<file path="src/rtl/spi_slave_responder.sv">
// SPI device-side responder: oversamples sclk/cs_n/mosi on the system clock,
// captures each frame into rx_bits and shifts a preloaded response out on miso.
module spi_slave_responder #(
    parameter int MAX_BITS = 100
) (
    input  logic                i_clk,
    input  logic                i_rst_n,
    input  logic                i_cpol,
    input  logic                i_cpha,
    input  logic [MAX_BITS-1:0] i_resp_bits,
    input  logic [15:0]         i_resp_count,
    input  logic                i_sclk,
    input  logic                i_cs_n,
    input  logic                i_mosi,
    output logic                o_miso,
    output logic                o_miso_oe,
    output logic [MAX_BITS-1:0] o_rx_bits,
    output logic [15:0]         o_rx_count,
    output logic                o_frame_active,
    output logic                o_frame_done,
    output logic                o_overflow
);

    typedef enum logic {S_IDLE, S_ACTIVE} state_t;

    logic                r_sclk_m, r_sclk_s, r_sclk_d;
    logic                r_cs_m, r_cs_s, r_cs_d;
    logic                r_mosi_m, r_mosi_s;
    logic [2:0]          r_vld;
    logic                r_armed;

    state_t              r_state, w_state_nxt;
    logic [MAX_BITS-1:0] r_tx_sh, w_tx_sh_nxt;
    logic [15:0]         r_tx_rem, w_tx_rem_nxt;
    logic                r_first, w_first_nxt;
    logic [MAX_BITS-1:0] r_rx_sh, w_rx_sh_nxt;
    logic [15:0]         r_cnt, w_cnt_nxt;
    logic                w_done;

    logic                r_miso, r_oe, r_active, r_done, r_ovf;
    logic [MAX_BITS-1:0] r_rx_bits;
    logic [15:0]         r_rx_count;

    logic                w_lead, w_trail, w_sample, w_shift;
    logic                w_cs_fall, w_cs_rise;
    logic [15:0]         w_rem_load;
    logic [MAX_BITS-1:0] w_tx_load;
    logic [MAX_BITS-1:0] w_rx_shifted;

    // Synchronisers plus one extra stage on sclk/cs_n for edge detection
    always_ff @(posedge i_clk or negedge i_rst_n) begin
        if (!i_rst_n) begin
            r_sclk_m <= 1'b0;
            r_sclk_s <= 1'b0;
            r_sclk_d <= 1'b0;
            r_cs_m   <= 1'b1;
            r_cs_s   <= 1'b1;
            r_cs_d   <= 1'b1;
            r_mosi_m <= 1'b0;
            r_mosi_s <= 1'b0;
            r_vld    <= 3'b000;
            r_armed  <= 1'b0;
        end else begin
            r_sclk_m <= i_sclk;
            r_sclk_s <= r_sclk_m;
            r_sclk_d <= r_sclk_s;
            r_cs_m   <= i_cs_n;
            r_cs_s   <= r_cs_m;
            r_cs_d   <= r_cs_s;
            r_mosi_m <= i_mosi;
            r_mosi_s <= r_mosi_m;
            r_vld    <= {r_vld[1:0], 1'b1};
            // A fall only counts once cs_n has really been seen high after reset,
            // so a master still holding cs_n low across reset cannot start a frame.
            r_armed  <= r_armed | (r_vld[2] & r_cs_d);
        end
    end

    always_comb begin
        w_lead    = (r_sclk_s != i_cpol) && (r_sclk_d == i_cpol);
        w_trail   = (r_sclk_s == i_cpol) && (r_sclk_d != i_cpol);
        w_sample  = i_cpha ? w_trail : w_lead;
        w_shift   = i_cpha ? w_lead  : w_trail;
        w_cs_fall = r_armed && !r_cs_s && r_cs_d;
        w_cs_rise = r_cs_s && !r_cs_d;
    end

    always_comb begin
        w_rem_load   = (32'(i_resp_count) > MAX_BITS) ? 16'(MAX_BITS) : i_resp_count;
        w_tx_load    = i_resp_bits << (MAX_BITS - int'(w_rem_load));
        w_rx_shifted = (r_rx_sh << 1) | MAX_BITS'(r_mosi_s);
    end

    always_comb begin
        w_state_nxt  = r_state;
        w_tx_sh_nxt  = r_tx_sh;
        w_tx_rem_nxt = r_tx_rem;
        w_first_nxt  = r_first;
        w_rx_sh_nxt  = r_rx_sh;
        w_cnt_nxt    = r_cnt;
        w_done       = 1'b0;
        case (r_state)
            S_IDLE: begin
                if (w_cs_fall) begin
                    w_state_nxt  = S_ACTIVE;
                    w_tx_sh_nxt  = w_tx_load;
                    w_tx_rem_nxt = w_rem_load;
                    w_first_nxt  = 1'b1;
                    w_rx_sh_nxt  = '0;
                    w_cnt_nxt    = '0;
                end
            end
            S_ACTIVE: begin
                // cs_n rise takes priority over any coincident sample edge
                if (w_cs_rise) begin
                    w_state_nxt = S_IDLE;
                    w_done      = 1'b1;
                end else begin
                    if (w_sample) begin
                        w_rx_sh_nxt = w_rx_shifted;
                        w_cnt_nxt   = (r_cnt == 16'hFFFF) ? r_cnt : r_cnt + 16'd1;
                    end
                    if (w_shift) begin
                        if (i_cpha && r_first) begin
                            w_first_nxt = 1'b0;
                        end else if (r_tx_rem != 16'd0) begin
                            w_tx_sh_nxt  = r_tx_sh << 1;
                            w_tx_rem_nxt = r_tx_rem - 16'd1;
                        end
                    end
                end
            end
            default: w_state_nxt = S_IDLE;
        endcase
    end

    always_ff @(posedge i_clk or negedge i_rst_n) begin
        if (!i_rst_n) begin
            r_state    <= S_IDLE;
            r_tx_sh    <= '0;
            r_tx_rem   <= '0;
            r_first    <= 1'b0;
            r_rx_sh    <= '0;
            r_cnt      <= '0;
            r_miso     <= 1'b0;
            r_oe       <= 1'b0;
            r_active   <= 1'b0;
            r_done     <= 1'b0;
            r_ovf      <= 1'b0;
            r_rx_bits  <= '0;
            r_rx_count <= '0;
        end else begin
            r_state  <= w_state_nxt;
            r_tx_sh  <= w_tx_sh_nxt;
            r_tx_rem <= w_tx_rem_nxt;
            r_first  <= w_first_nxt;
            r_rx_sh  <= w_rx_sh_nxt;
            r_cnt    <= w_cnt_nxt;
            r_miso   <= (w_state_nxt == S_ACTIVE) && (w_tx_rem_nxt != 16'd0) &&
                        w_tx_sh_nxt[MAX_BITS-1];
            r_oe     <= (w_state_nxt == S_ACTIVE);
            r_active <= (w_state_nxt == S_ACTIVE);
            r_done   <= w_done;
            if (w_done) begin
                r_rx_bits  <= r_rx_sh;
                r_rx_count <= r_cnt;
                r_ovf      <= (32'(r_cnt) > MAX_BITS);
            end
        end
    end

    assign o_miso         = r_miso;
    assign o_miso_oe      = r_oe;
    assign o_rx_bits      = r_rx_bits;
    assign o_rx_count     = r_rx_count;
    assign o_frame_active = r_active;
    assign o_frame_done   = r_done;
    assign o_overflow     = r_ovf;

endmodule
</file>
<file path="config.mk">
export PLATFORM = asap7
export DESIGN_NAME = spi_slave_responder
export DESIGN_NICKNAME = d
export VERILOG_FILES = /design/src/rtl/spi_slave_responder.sv
export SDC_FILE = /design/constraint.sdc
export NUM_CORES = 1
export LEC_CHECK = 0
export ABC_CLOCK_PERIOD_IN_PS = 530
export BUFFER_PORTS_ARGS = -buffer_cell BUFx2_ASAP7_75t_R
export CAP_MARGIN = 20
export CORE_UTILIZATION = 48
export CORNER = TC
export CTS_BUF_LIST = BUFx16f_ASAP7_75t_R
export CTS_CLUSTER_SIZE = 16
export DETAILED_ROUTE_END_ITERATION = 10
export HOLD_SLACK_MARGIN = 8.0
export PLACE_DENSITY = 0.68
export SETUP_SLACK_MARGIN = 10.0
export SYNTH_ARGS = -nofsm -noshare
export SYNTH_HDL_FRONTEND = slang
export SYNTH_SLANG_ARGS = --single-unit
</file>
<file path="constraint.sdc">
# times in ps, capacitances in fF
create_clock -name i_clk -period 530 [get_ports i_clk]
set_clock_uncertainty 5 [all_clocks]
set_input_delay 0 -clock i_clk [delete_from_list [all_inputs] [get_ports i_clk]]
set_output_delay 0 -clock i_clk [all_outputs]
set_load 10 [all_outputs]
</file>
==> summary.txt, run 1 <==
Yosys
  • Number of unique standard cell types used by synthesis: 40
  • Mean post-synth cell area: 0.138 um^2
  • Most used flip-flop cell after synthesis: DFFASRHQNx1
  • Register bit count reported by yosys: 365
  • Share of flip-flops with an asynchronous set or reset: 100%
  • Yosys warns: 1
  • Netlist area before placement: 353 um^2
  • Gate Count Post-Synth: 2,555
  • Sequential cell area fraction in the yosys report: 39.2%

Place
  • Sum of net half-perimeters after detailed placement: 6.66 mm
  • Number of I/O port buffers: 243
  • Routability Congestion: 0.642

Clock network
  • Setup Fix Bufs, Post-CTS: 0
  • Latest clock arrival within the worst-skew pair: 81 ps
  • CTS Hold Buffers Added: 51
  • Clock-pin slew of the registers on the worst-case setup and hold paths: 15 ps
  • Depth of the CTS H-tree: 1
  • Library cell used as clock root buffer: BUFx16f
  • Worst-case clock buffer depth: 3
  • Number of clock sinks: 365
  • Clock tree from TritonCTS: done
  • Number of buffers inserted during clock tree synthesis: 26

STA
  • Count of pins over their slew limit: 0
  • Highest clock rate: 2.03 GHz
  • Final setup TNS: 0 ps
  • Final period util: 92.9%
  • Shortest period the worst path allows: 493 ps
  • Final count of hold timing violations: 0
  • Setup repair after global routing missed its margin: false
  • Slew Limit Headroom: 4.89%
  • Actual slew at the worst max-slew pin: 304 ps
  • Setup violators final: 0

Setup path
  • Most Frequent Cell on Critical Path: OA211x2
  • Ordered list of cells on the worst path: AND4x1 -> AND5x1 -> NAND3x1 -> OA211x2 -> BUFx3 -> AOI22x1 -> OA211x2 -> OA31x2 -> OA211x2
  • Worst endpoint required time: 586 ps
  • Worst-path cell with the longest stage delay: DFFASRHQNx1
  • Worst setup path class: register to register
  • Crit path DAT: 548 ps
  • Delay of the slowest cell on the worst path: 74 ps
  • Worst Setup End Kind: register
  • Critical Path Start Type: register
  • Largest fanout on the critical path: 51

GRT
  • Maximum number of pins on one net before global-route repair: 106
  • Remaining Overflow, GRT: 0
  • First-pass GRT wire length: 13.8 mm
  • Via count of the first global-routing pass: 24,917
  • Global Route Usage Sum: 12.3%

Floorplanning
  • Initial core utilization: 48.3%
  • Number of placement rows: 100
  • Area of the die: 848 um^2
  • Core Box Area: 730 um^2
  • Width of the die: 29.1 um
  • Number of ports placed on the die boundary: 244
  • Overall die height: 29.1 um

Outcome
  • Run status: finished, final reports clean

Detailed routing
  • Final ANT Viol Nets: 0
  • Starting DRC count in detailed routing: 1,161
  • M2 routed wirelength after detailed routing: 3.32 mm
  • Final routed wire length divided by cell count: 2.75 um
  • M3 wire length: 4.39 mm
  • Remaining DRCs: 0
  • Overall via count from detail_route: 28,911
  • Number of detailed-routing iterations run before antenna repair: 4
  • Routed wire length on M4: 1.18 mm
  • Final wirelength: 9.15 mm
  • Number of vias per cell after detailed routing: 8.68

Layout
  • Diodes inserted: 0
  • Net total in the final layout: 3,201
  • Share of final-layout standard cells stronger than drive strength 1: 32.4%
  • Storage cell area: 138 um^2
  • Filler cell count: 3,815
  • Area occupied by multi-input gates: 190 um^2
  • Area growth from synthesis to layout: 13.0%
  • Commonest cells after routing, fill and taps aside: TIEHIx1 (366), DFFASRHQNx1 (365), BUFx2 (292), OA21x2 (257), OR3x1 (248)
  • Most common cell after layout, fill and taps aside: TIEHIx1

Pwr
  • Internal cell power: 1.76 mW
  • Leakage power summed over all cells: 287 nW
  • Clock share of power: 21.0%
  • Peak supply drop: 6900 uV
  • Switching share of power: 41.3%
  • Power density over the cells: 7530 nW/um^2
  • Comb pwr share: 43.1%
  • Sequential Power Share: 35.9%
  • Switching power: 1.24 mW
  • Total power: 3.01 mW

Run
  • Number of maximum-capacitance violations: 0

Min path
  • Tightest Hold Check Type: primary input to register
final cells by class:
type | count | share of cell area (%)
well taps | 251 | 1.83
inverters | 161 | 1.78
clock inverters | 3 | 0.164
clock buffers | 26 | 2.09
repair buffers | 366 | 7.70
flip-flops and latches | 365 | 34.7
tie cells | 366 | 4.01
multi-input cells | 1792 | 47.7
stage by stage:
| step | std cells | setup WS, ps | util [%] | hold slack, ps | area, um^2 |
|---|---|---|---|---|---|
| floorplan | 2920 | 52.8 | - | -31.7 | 369 |
| detailed placement | 3249 | 35.3 | 52.8 | 0.573 | 386 |
| finish | 3330 | 37.4 | 54.6 | 15.5 | 399 |
| global placement | 3249 | 42.0 | 52.8 | 0.515 | 386 |
| global route | 3330 | 32.8 | 54.6 | 15.0 | 399 |
| CTS | 3329 | 52.3 | 54.5 | 8.18 | 398 |
sequential cells by signal (all words and copies together) (netlist names), 3 cells and up:
signal / flops
o_rx_count: 16
r_tx_sh: 100
r_cnt: 16
r_tx_rem: 16
r_vld: 3
r_rx_sh: 100
o_rx_bits: 100
cell families (layout without fill, tap and decap cells):
kind of cell | after synthesis | after routing | synth area share [%]
AOI/OAI and AO/OA | 1008 | 1008 | 33.5
xor gates and xnor gates | 12 | 12 | 0.545
buffers and inverters | 397 | 556 | 6.88
DFF | 365 | 365 | 39.2
other | 1 | 366 | 0.0124
and+or+nand+nor | 772 | 772 | 19.9
per-layer routing:
layer / GRT usage, % / part of all wire, %
M6: 0 / 0
M3: 24.1 / 48
M4: 3.15 / 13
M7: 0.0915 / 0.077
M5: 2.38 / 2.8
M2: 30.8 / 36
power by group through the flow:
stage	combinational [mW]	clock [mW]	sequential [mW]
final	1.29	0.631	1.08
after CTS	1.29	0.638	1.08
after global routing	1.34	0.660	1.09
after global placement	1.27	0	1.09
after floorplan	1.05	0	1.07
after detailed placement	1.28	0	1.09
synth_stat cells (2+ instances only):
library cell  number  area [um^2]
DFFASRHQNx1      365          138
OA21x2           257         26.2
OR3x1            248         21.7
AO21x1           233         20.4
BUFx2            232         16.9
INVx1            161         7.04
OA211x2          150         17.5
OAI22x1          147         21.4
NAND2x1          146         12.8
AND4x1           106         10.8
AND3x1           105         9.19
AND2x2            63         5.51
AO221x1           60         8.75
OAI21x1           59         6.88
OR2x2             55         4.81
AO211x2           21         4.90
OA33x2            20         2.92
OR4x1             16         1.63
AOI21x1           15         1.75
NOR2x1            12         1.05
AO22x1             9         1.18
AO32x1             8        0.933
AND5x1             7        0.816
OA22x2             7         1.02
OR5x1              7        0.816
AO31x2             6         1.40
XNOR2x2            6        0.962
XOR2x2             6        0.962
AOI211x1           4        0.700
BUFx3              4        0.350
NAND3x1            3        0.481
OA222x2            3        0.525
OA31x2             3        0.656
AOI22x1            2        0.292
NOR3x1             2        0.321
OA221x2            2        0.467
OR4x2              2        0.233
path summary, 6_finish.rpt:
check / cells past startpoint / slack (ps) / start / endpoint
max: 9 / 37 / r_tx_rem[0] / o_miso
min: 5 / 15 / i_resp_count[5] / r_tx_rem[5]
max reg2reg: 9 / 37 / r_tx_rem[0] / o_miso
min reg2reg: 1 / 36 / r_sclk_m / r_sclk_s
max in group asynchronous: 6 / 360 / i_rst_n / r_cs_m
min in group asynchronous: 6 / 23 / i_rst_n / r_tx_sh[23]
worst max-delay path, delay by kind of cell (launching register included):
family	cells	cell delay [ps]
AO/OA/AOI/OAI	5	178
buffers and inverters	1	50
AND/OR/NAND/NOR	3	138
flip-flops	1	74
(Power assumes the default switching activity.)
==> run 2: changes to the inputs <==
Settings changed: CELL_PAD_IN_SITES_DETAIL_PLACEMENT set to 1, CELL_PAD_IN_SITES_GLOBAL_PLACEMENT set to 2, CORE_MARGIN set to 1, CORE_UTILIZATION 48 to 41, CTS_CLUSTER_DIAMETER set to 20, PLACE_DENSITY 0.68 to not set, PLACE_DENSITY_LB_ADDON set to 0.1.
==> run 2 against run 1 <==
The run now ends with slew limit unresolved. First-iteration DRC count fell by 23%. Setup slack worse by 18 ps. Global-route usage rose by 0.58 points. Wire length increased by 19%. Flip-flop and latch count is the same. Sequential power barely moved. Critical endpoint is now r_tx_sh[38].
==> summary.txt, run 2 (same netlist as run 1, synthesis figures left out) <==
Clock network
  • Number of buffers inserted during clock tree synthesis: 27 (+3.8%)
  • Library cell used as clock root buffer: BUFx16f
  • Number of clock sinks: 365 (unchanged)
  • Clock tree from TritonCTS: done
  • Worst-case clock buffer depth: 3 (unchanged)
  • Clock-pin slew of the registers on the worst-case setup and hold paths: 13 ps (about the same)
  • Latest clock arrival within the worst-skew pair: 84 ps (+3 ps)
  • Setup Fix Bufs, Post-CTS: 0 (unchanged)
  • Depth of the CTS H-tree: 1 (unchanged)

Run
  • Number of maximum-capacitance violations: 0 (unchanged)

STA
  • Final count of hold timing violations: 0 (unchanged)
  • Shortest period the worst path allows: 511 ps (+18.3 ps)
  • Highest clock rate: 1.96 GHz (-3.6%)
  • Final setup TNS: 0 ps (unchanged)
  • Setup violators final: 0 (unchanged)
  • Actual slew at the worst max-slew pin: 391 ps (+86.2 ps)
  • Setup repair after global routing missed its margin: false
  • Count of pins over their slew limit: 72 (+72)
  • Final period util: 96.4% (+3.4 points)
  • Slew Limit Headroom: -22.1% (-27 points)

Setup path
  • Worst setup path class: register to register
  • Largest fanout on the critical path: 78 (+53%)
  • Critical Path Start Type: register
  • Worst Setup End Kind: register
  • Crit path DAT: 574 ps (+25 ps)
  • Worst endpoint required time: 593 ps (+7 ps)

GRT
  • First-pass GRT wire length: 15.8 mm (+14%)
  • Global Route Usage Sum: 12.9% (+0.58 points)
  • Maximum number of pins on one net before global-route repair: 111 (+4.7%)
  • Via count of the first global-routing pass: 26,102 (+4.8%)
  • Remaining Overflow, GRT: 0 (unchanged)

Detailed routing
  • M2 routed wirelength after detailed routing: 3.76 mm (+13%)
  • Routed wire length on M4: 807 um (-31%)
  • Overall via count from detail_route: 28,997 (+0.30%)
  • Number of vias per cell after detailed routing: 8.68 (about the same)
  • Final ANT Viol Nets: 0 (unchanged)
  • M3 wire length: 5.72 mm (+30%)
  • Final routed wire length divided by cell count: 3.26 um (+19%)
  • Number of detailed-routing iterations run before antenna repair: 6 (+2)
  • Final wirelength: 10.9 mm (+19%)
  • Starting DRC count in detailed routing: 899 (-23%)
  • Remaining DRCs: 0 (unchanged)

Outcome
  • Run status: finished, violations left
  • Violated checks: slew limit

Layout
  • Filler cell count: 5,536 (+45%)
  • Area growth from synthesis to layout: 13.1% (about the same)
  • Most common cell after layout, fill and taps aside: TIEHIx1
  • Net total in the final layout: 3,190 (-0.34%)
  • Share of final-layout standard cells stronger than drive strength 1: 32.2% (-0.21 points)
  • Commonest cells after routing, fill and taps aside: TIEHIx1 (366), DFFASRHQNx1 (365), BUFx2 (286), OA21x2 (257), OR3x1 (248)
  • Diodes inserted: 0 (unchanged)
  • Share of the core filled with cells in the final layout: 46.8% (-7.8 points)

Pwr
  • Peak supply drop: 3460 uV (-50%)
  • Power density over the cells: 7610 nW/um^2 (+1.0%)
  • Leakage power summed over all cells: 285 nW (-0.60%)

Place
  • Number of I/O port buffers: 243 (unchanged)
  • Sum of net half-perimeters after detailed placement: 8.10 mm (+22%)
  • Routability Congestion: 0.643 (+0.12%)

Floorplanning
  • Core Box Area: 853 um^2 (+17%)
  • Overall die height: 31.3 um (+7.6%)
  • Width of the die: 31.3 um (+7.6%)
  • Initial core utilization: 41.4% (-7.0 points)
  • Area of the die: 983 um^2 (+16%)
  • Number of placement rows: 108 (+8.0%)
  • Number of ports placed on the die boundary: 244 (unchanged)

Min path
  • Tightest Hold Check Type: primary input to register
-- run 2: cell type report --
cell class	count	area (um^2)	area share [%]
tie	366	16.0	4.01
tap	271	7.90	1.98
clock buffer	27	8.66	2.17
clock inverter	3	1.08	0.270
timing repair buffer	354	29.7	7.45
sequential	365	138	34.7
multi-input combinational	1792	190	47.7
inverter	161	7.09	1.77
-- run 2: power by group --
group | switching, mW | internal [mW]
Clock | 0.300 | 0.356
Combinational | 0.836 | 0.470
Sequential | 0.126 | 0.952
-- run 2: timing repair --
action | 4_1_cts | 5_1_grt
hold buffers | 44 | 0
gates resized for setup | 0 | 0
endpoints found under the hold margin | 385 | 0
-- run 2: worst max-delay path, cell delays in order, from the launching register on --
cell and delay, ps:
DFFASRHQNx1 73, AND4x1 49, AND5x1 60, AND3x1 37, AO211x2 39, BUFx10 39, BUFx3 73, OAI21x1 18
AO221x1 32
-- run 2: worst paths after layout --
kind | startpoint | end | slack (ps) | cells after the start
hold / removal | i_resp_bits[2] | r_tx_sh[67] | 15 | 4
max in group asynchronous | i_rst_n | r_rx_sh[32] | 314 | 9
setup reg to reg | r_tx_rem[1] | r_tx_sh[38] | 19 | 8
min in group asynchronous | i_rst_n | r_tx_rem[10] | 28 | 7
setup / recovery | r_tx_rem[1] | r_tx_sh[38] | 19 | 8
hold reg to reg | r_vld[1] | r_vld[2] | 37 | 1
-- run 2: routing by layer --
metal	track usage [%]	share of wire, %	vias up
M1	-	-	10143
M2	27.7	35	16792
M5	4.64	5.5	0
M3	28.5	53	1762
M6	0	0	0
M4	1.78	7.4	300
M7	0	0	-
-- run 2: per-stage QoR --
stage	hold WS [ps]	std cells	worst slack, ps	area [um^2]	power (mW)
CTS	10.3	3337	42.8	398	3.05
floorplan	-31.7	2920	52.8	369	2.12
global placement	0.503	3263	39.1	385	2.38
detailed placement	0.610	3263	36.4	385	2.39
global route	13.2	3339	22.2	399	3.13
finish	15.3	3339	19.1	399	3.04
==> run 3: changes to the inputs <==
Settings changed: ABC_CLOCK_PERIOD_IN_PS 530 to 430, CORE_MARGIN 1 to 2.5, CORE_UTILIZATION 41 to 37.
Clock period 530 ps to 430 ps, I/O delays scaled along.
==> run 3 against run 2 <==
The flow now finishes without violations. Worst hold slack got worse by 4.8 ps. Clock power increased by 19%. Non-clock buffer count increased by 192. Combinational power increased by 28%.
==> summary.txt, run 3 (same netlist as run 1, synthesis figures left out) <==
Layout
  • Most common cell after layout, fill and taps aside: TIEHIx1
  • Cell area after layout: 419 um^2 (+4.9%)
  • Storage cell area: 138 um^2 (unchanged)
  • Diodes inserted: 0 (unchanged)
  • Commonest cells after routing, fill and taps aside: TIEHIx1 (366), DFFASRHQNx1 (365), BUFx2 (278), OA21x2 (257), OR3x1 (248)
  • Net total in the final layout: 3,381 (+6.0%)
  • Area occupied by multi-input gates: 191 um^2 (+0.46%)
  • Filler cell count: 6,028 (+8.9%)
  • Share of final-layout standard cells stronger than drive strength 1: 36.6% (+4.4 points)
  • Area growth from synthesis to layout: 18.6%

Clock network
  • Library cell used as clock root buffer: BUFx16f
  • Clock tree from TritonCTS: done
  • Depth of the CTS H-tree: 1 (unchanged)
  • Latest clock arrival within the worst-skew pair: 79 ps (-5 ps)
  • Number of buffers inserted during clock tree synthesis: 26 (-3.7%)
  • Number of clock sinks: 365 (unchanged)
  • Clock-pin slew of the registers on the worst-case setup and hold paths: 15 ps (about the same)
  • Worst-case clock buffer depth: 3 (unchanged)

Detailed routing
  • Starting DRC count in detailed routing: 923 (+2.7%)
  • Remaining DRCs: 0 (unchanged)
  • Number of detailed-routing iterations run before antenna repair: 4 (-2)
  • Overall via count from detail_route: 30,122 (+3.9%)
  • Number of vias per cell after detailed routing: 8.51 (-2.0%)
  • Final ANT Viol Nets: 0 (unchanged)
  • Final routed wire length divided by cell count: 3.35 um (+2.7%)
  • Final wirelength: 11.8 mm (+8.9%)

Setup path
  • Flop2flop setup slack: 3 ps (-17 ps)
  • Crit. Startpoint: r_tx_rem[3]
  • Number of cells on the worst reg-to-reg path: 10 (+2)
  • Crit path DAT: 491 ps (-83 ps)
  • Critical Path Start Type: register
  • Launch point of the worst reg-to-reg path: r_tx_rem[3]
  • Capture point of the worst reg-to-reg path: o_miso
  • Largest fanout on the critical path: 5 (-94%)
  • Worst setup path class: register to register
  • CP endpoint: o_miso
  • Worst endpoint required time: 494 ps (-99 ps)
  • Worst Setup End Kind: register

GRT
  • Gr busiest metal: M3
  • M2 track demand over resource in global routing: 22.5% (-5.2 points)
  • First-pass GRT wire length: 17.1 mm (+8.3%)
  • Via count of the first global-routing pass: 26,927 (+3.2%)
  • M3 global-route usage: 23.3% (-5.2 points)
  • Remaining Overflow, GRT: 0 (unchanged)
  • Global Route Usage Sum: 10.6% (-2.3 points)
  • Global-route M4 utilization: 2.34% (+0.57 points)
  • Maximum number of pins on one net before global-route repair: 101 (-9.0%)

Pwr
  • Internal cell power: 2.22 mW (+25%)
  • Leakage power summed over all cells: 324 nW (+14%)
  • Clock share of power: 20.6% (-1.0 points)
  • Switching share of power: 41.2% (-0.31 points)
  • Switching power: 1.55 mW (+23%)
  • Sequential Power Share: 34.9% (-0.6 points)
  • Total power: 3.77 mW (+24%)
  • Peak supply drop: 4450 uV (+28%)
  • Power density over the cells: 9010 nW/um^2 (+18%)
  • Comb pwr share: 44.5% (+1.5 points)

STA
  • Count of pins over their slew limit: 0 (-100%)
  • Shortest period the worst path allows: 427 ps (-83.5 ps)
  • Final count of hold timing violations: 0 (unchanged)
  • Actual slew at the worst max-slew pin: 230 ps (-160 ps)
  • Setup repair after global routing missed its margin: true
  • Final period util: 99.4% (+3.0 points)
  • Setup violators final: 0 (unchanged)
  • Slew Limit Headroom: 28.0% (+50 points)
  • Highest clock rate: 2.34 GHz (+20%)

Outcome
  • Run status: finished, final reports clean

Place
  • Number of I/O port buffers: 243 (unchanged)
  • Sum of net half-perimeters after detailed placement: 9.28 mm (+15%)
  • DP Area: 405 um^2 (+5.1%)
  • Routability Congestion: 0.617 (-4.0%)

Floorplanning
  • Overall die height: 35.9 um (+14%)
  • Initial core utilization: 37.5% (-3.8 points)
  • Number of ports placed on the die boundary: 244 (unchanged)
  • Number of placement rows: 113 (+4.6%)
  • Area of the die: 1290 um^2 (+31%)
  • Core Box Area: 941 um^2 (+10%)
  • Width of the die: 35.9 um (+14%)

Min path
  • Tightest Hold Check Type: primary input to async pin

Run
  • Number of maximum-capacitance violations: 0 (unchanged)
-- run 3: changes by cell type in the layout (fill, tap and decap cells not counted), moves of 3 or more --
cell and change:
AND3x1 -4, BUFx10 -3, BUFx2 -8, BUFx3 +163, BUFx6f +34, INVx1 -3, INVx2 +4, NAND2x1 -4
NAND2x2 +4
-- run 3: metal layers --
metal  routed length (um)  share of wire [%]
M6                      0                  0
M4                   1030                8.7
M2                   4160                 35
M3                   6090                 51
M7                      0                  0
M5                    562                4.7
-- run 3: how the worst min path moves through the flow --
stage	start	to	cells after the start
2_1_floorplan	i_rst_n	r_cs_d	0
3_3_place_gp	i_sclk	r_sclk_m	1
3_5_place_dp	i_sclk	r_sclk_m	1
4_1_cts	i_rst_n	r_tx_sh[34]	5
5_1_grt	i_resp_count[6]	r_tx_rem[6]	5
6_report	i_rst_n	r_tx_sh[34]	5
-- run 3: layout make-up --
cell class,instances,area share (%)
repair buffers,546,11.7
tie cells,366,3.82
clock inverters,1,0.0139
well taps,283,1.97
flip-flops and latches,365,33.0
multi-input cells,1792,45.7
clock buffers,27,2.07
inverters,161,1.70
-- run 3: power groups by stage --
stage / registers (mW) / logic [mW] / clock network [mW]
floorplan: 1.32 / 1.30 / 0
global placement: 1.33 / 1.67 / 0
detailed placement: 1.34 / 1.67 / 0
CTS: 1.32 / 1.69 / 0.791
global route: 1.33 / 1.75 / 0.822
finish: 1.32 / 1.68 / 0.779
-- run 3: worst max-delay path, cell delays in order, from the launching register on --
cell	delay, ps
DFFASRHQNx1	63
AND4x2	42
AND5x2	41
NAND3x2	13
OA211x2	51
AND3x4	34
AO21x1	25
OR2x2	24
OR5x1	40
OR5x1	44
OA211x2	33
-- run 3: stage by stage --
step                TNS, ps  instances  setup slack, ps  util [%]  hold slack [ps]
floorplan             -27.6       2920            -11.4         -            -31.7
global placement       -423       3465            -28.7      43.1            0.455
detailed placement     -635       3465            -32.2      43.1            0.566
CTS                       0       3534             6.29      44.3             9.29
global route          -2.57       3541            -2.57      44.5             13.3
finish                    0       3541             2.62      44.5             10.5
-- run 3: what timing repair did --
item,CTS,global route
hold buffers,37,0
endpoints found under the hold margin,128,0
endpoints found under the setup margin,13,80
gates cloned,0,1
setup buffers,4,5
pin swaps,4,2
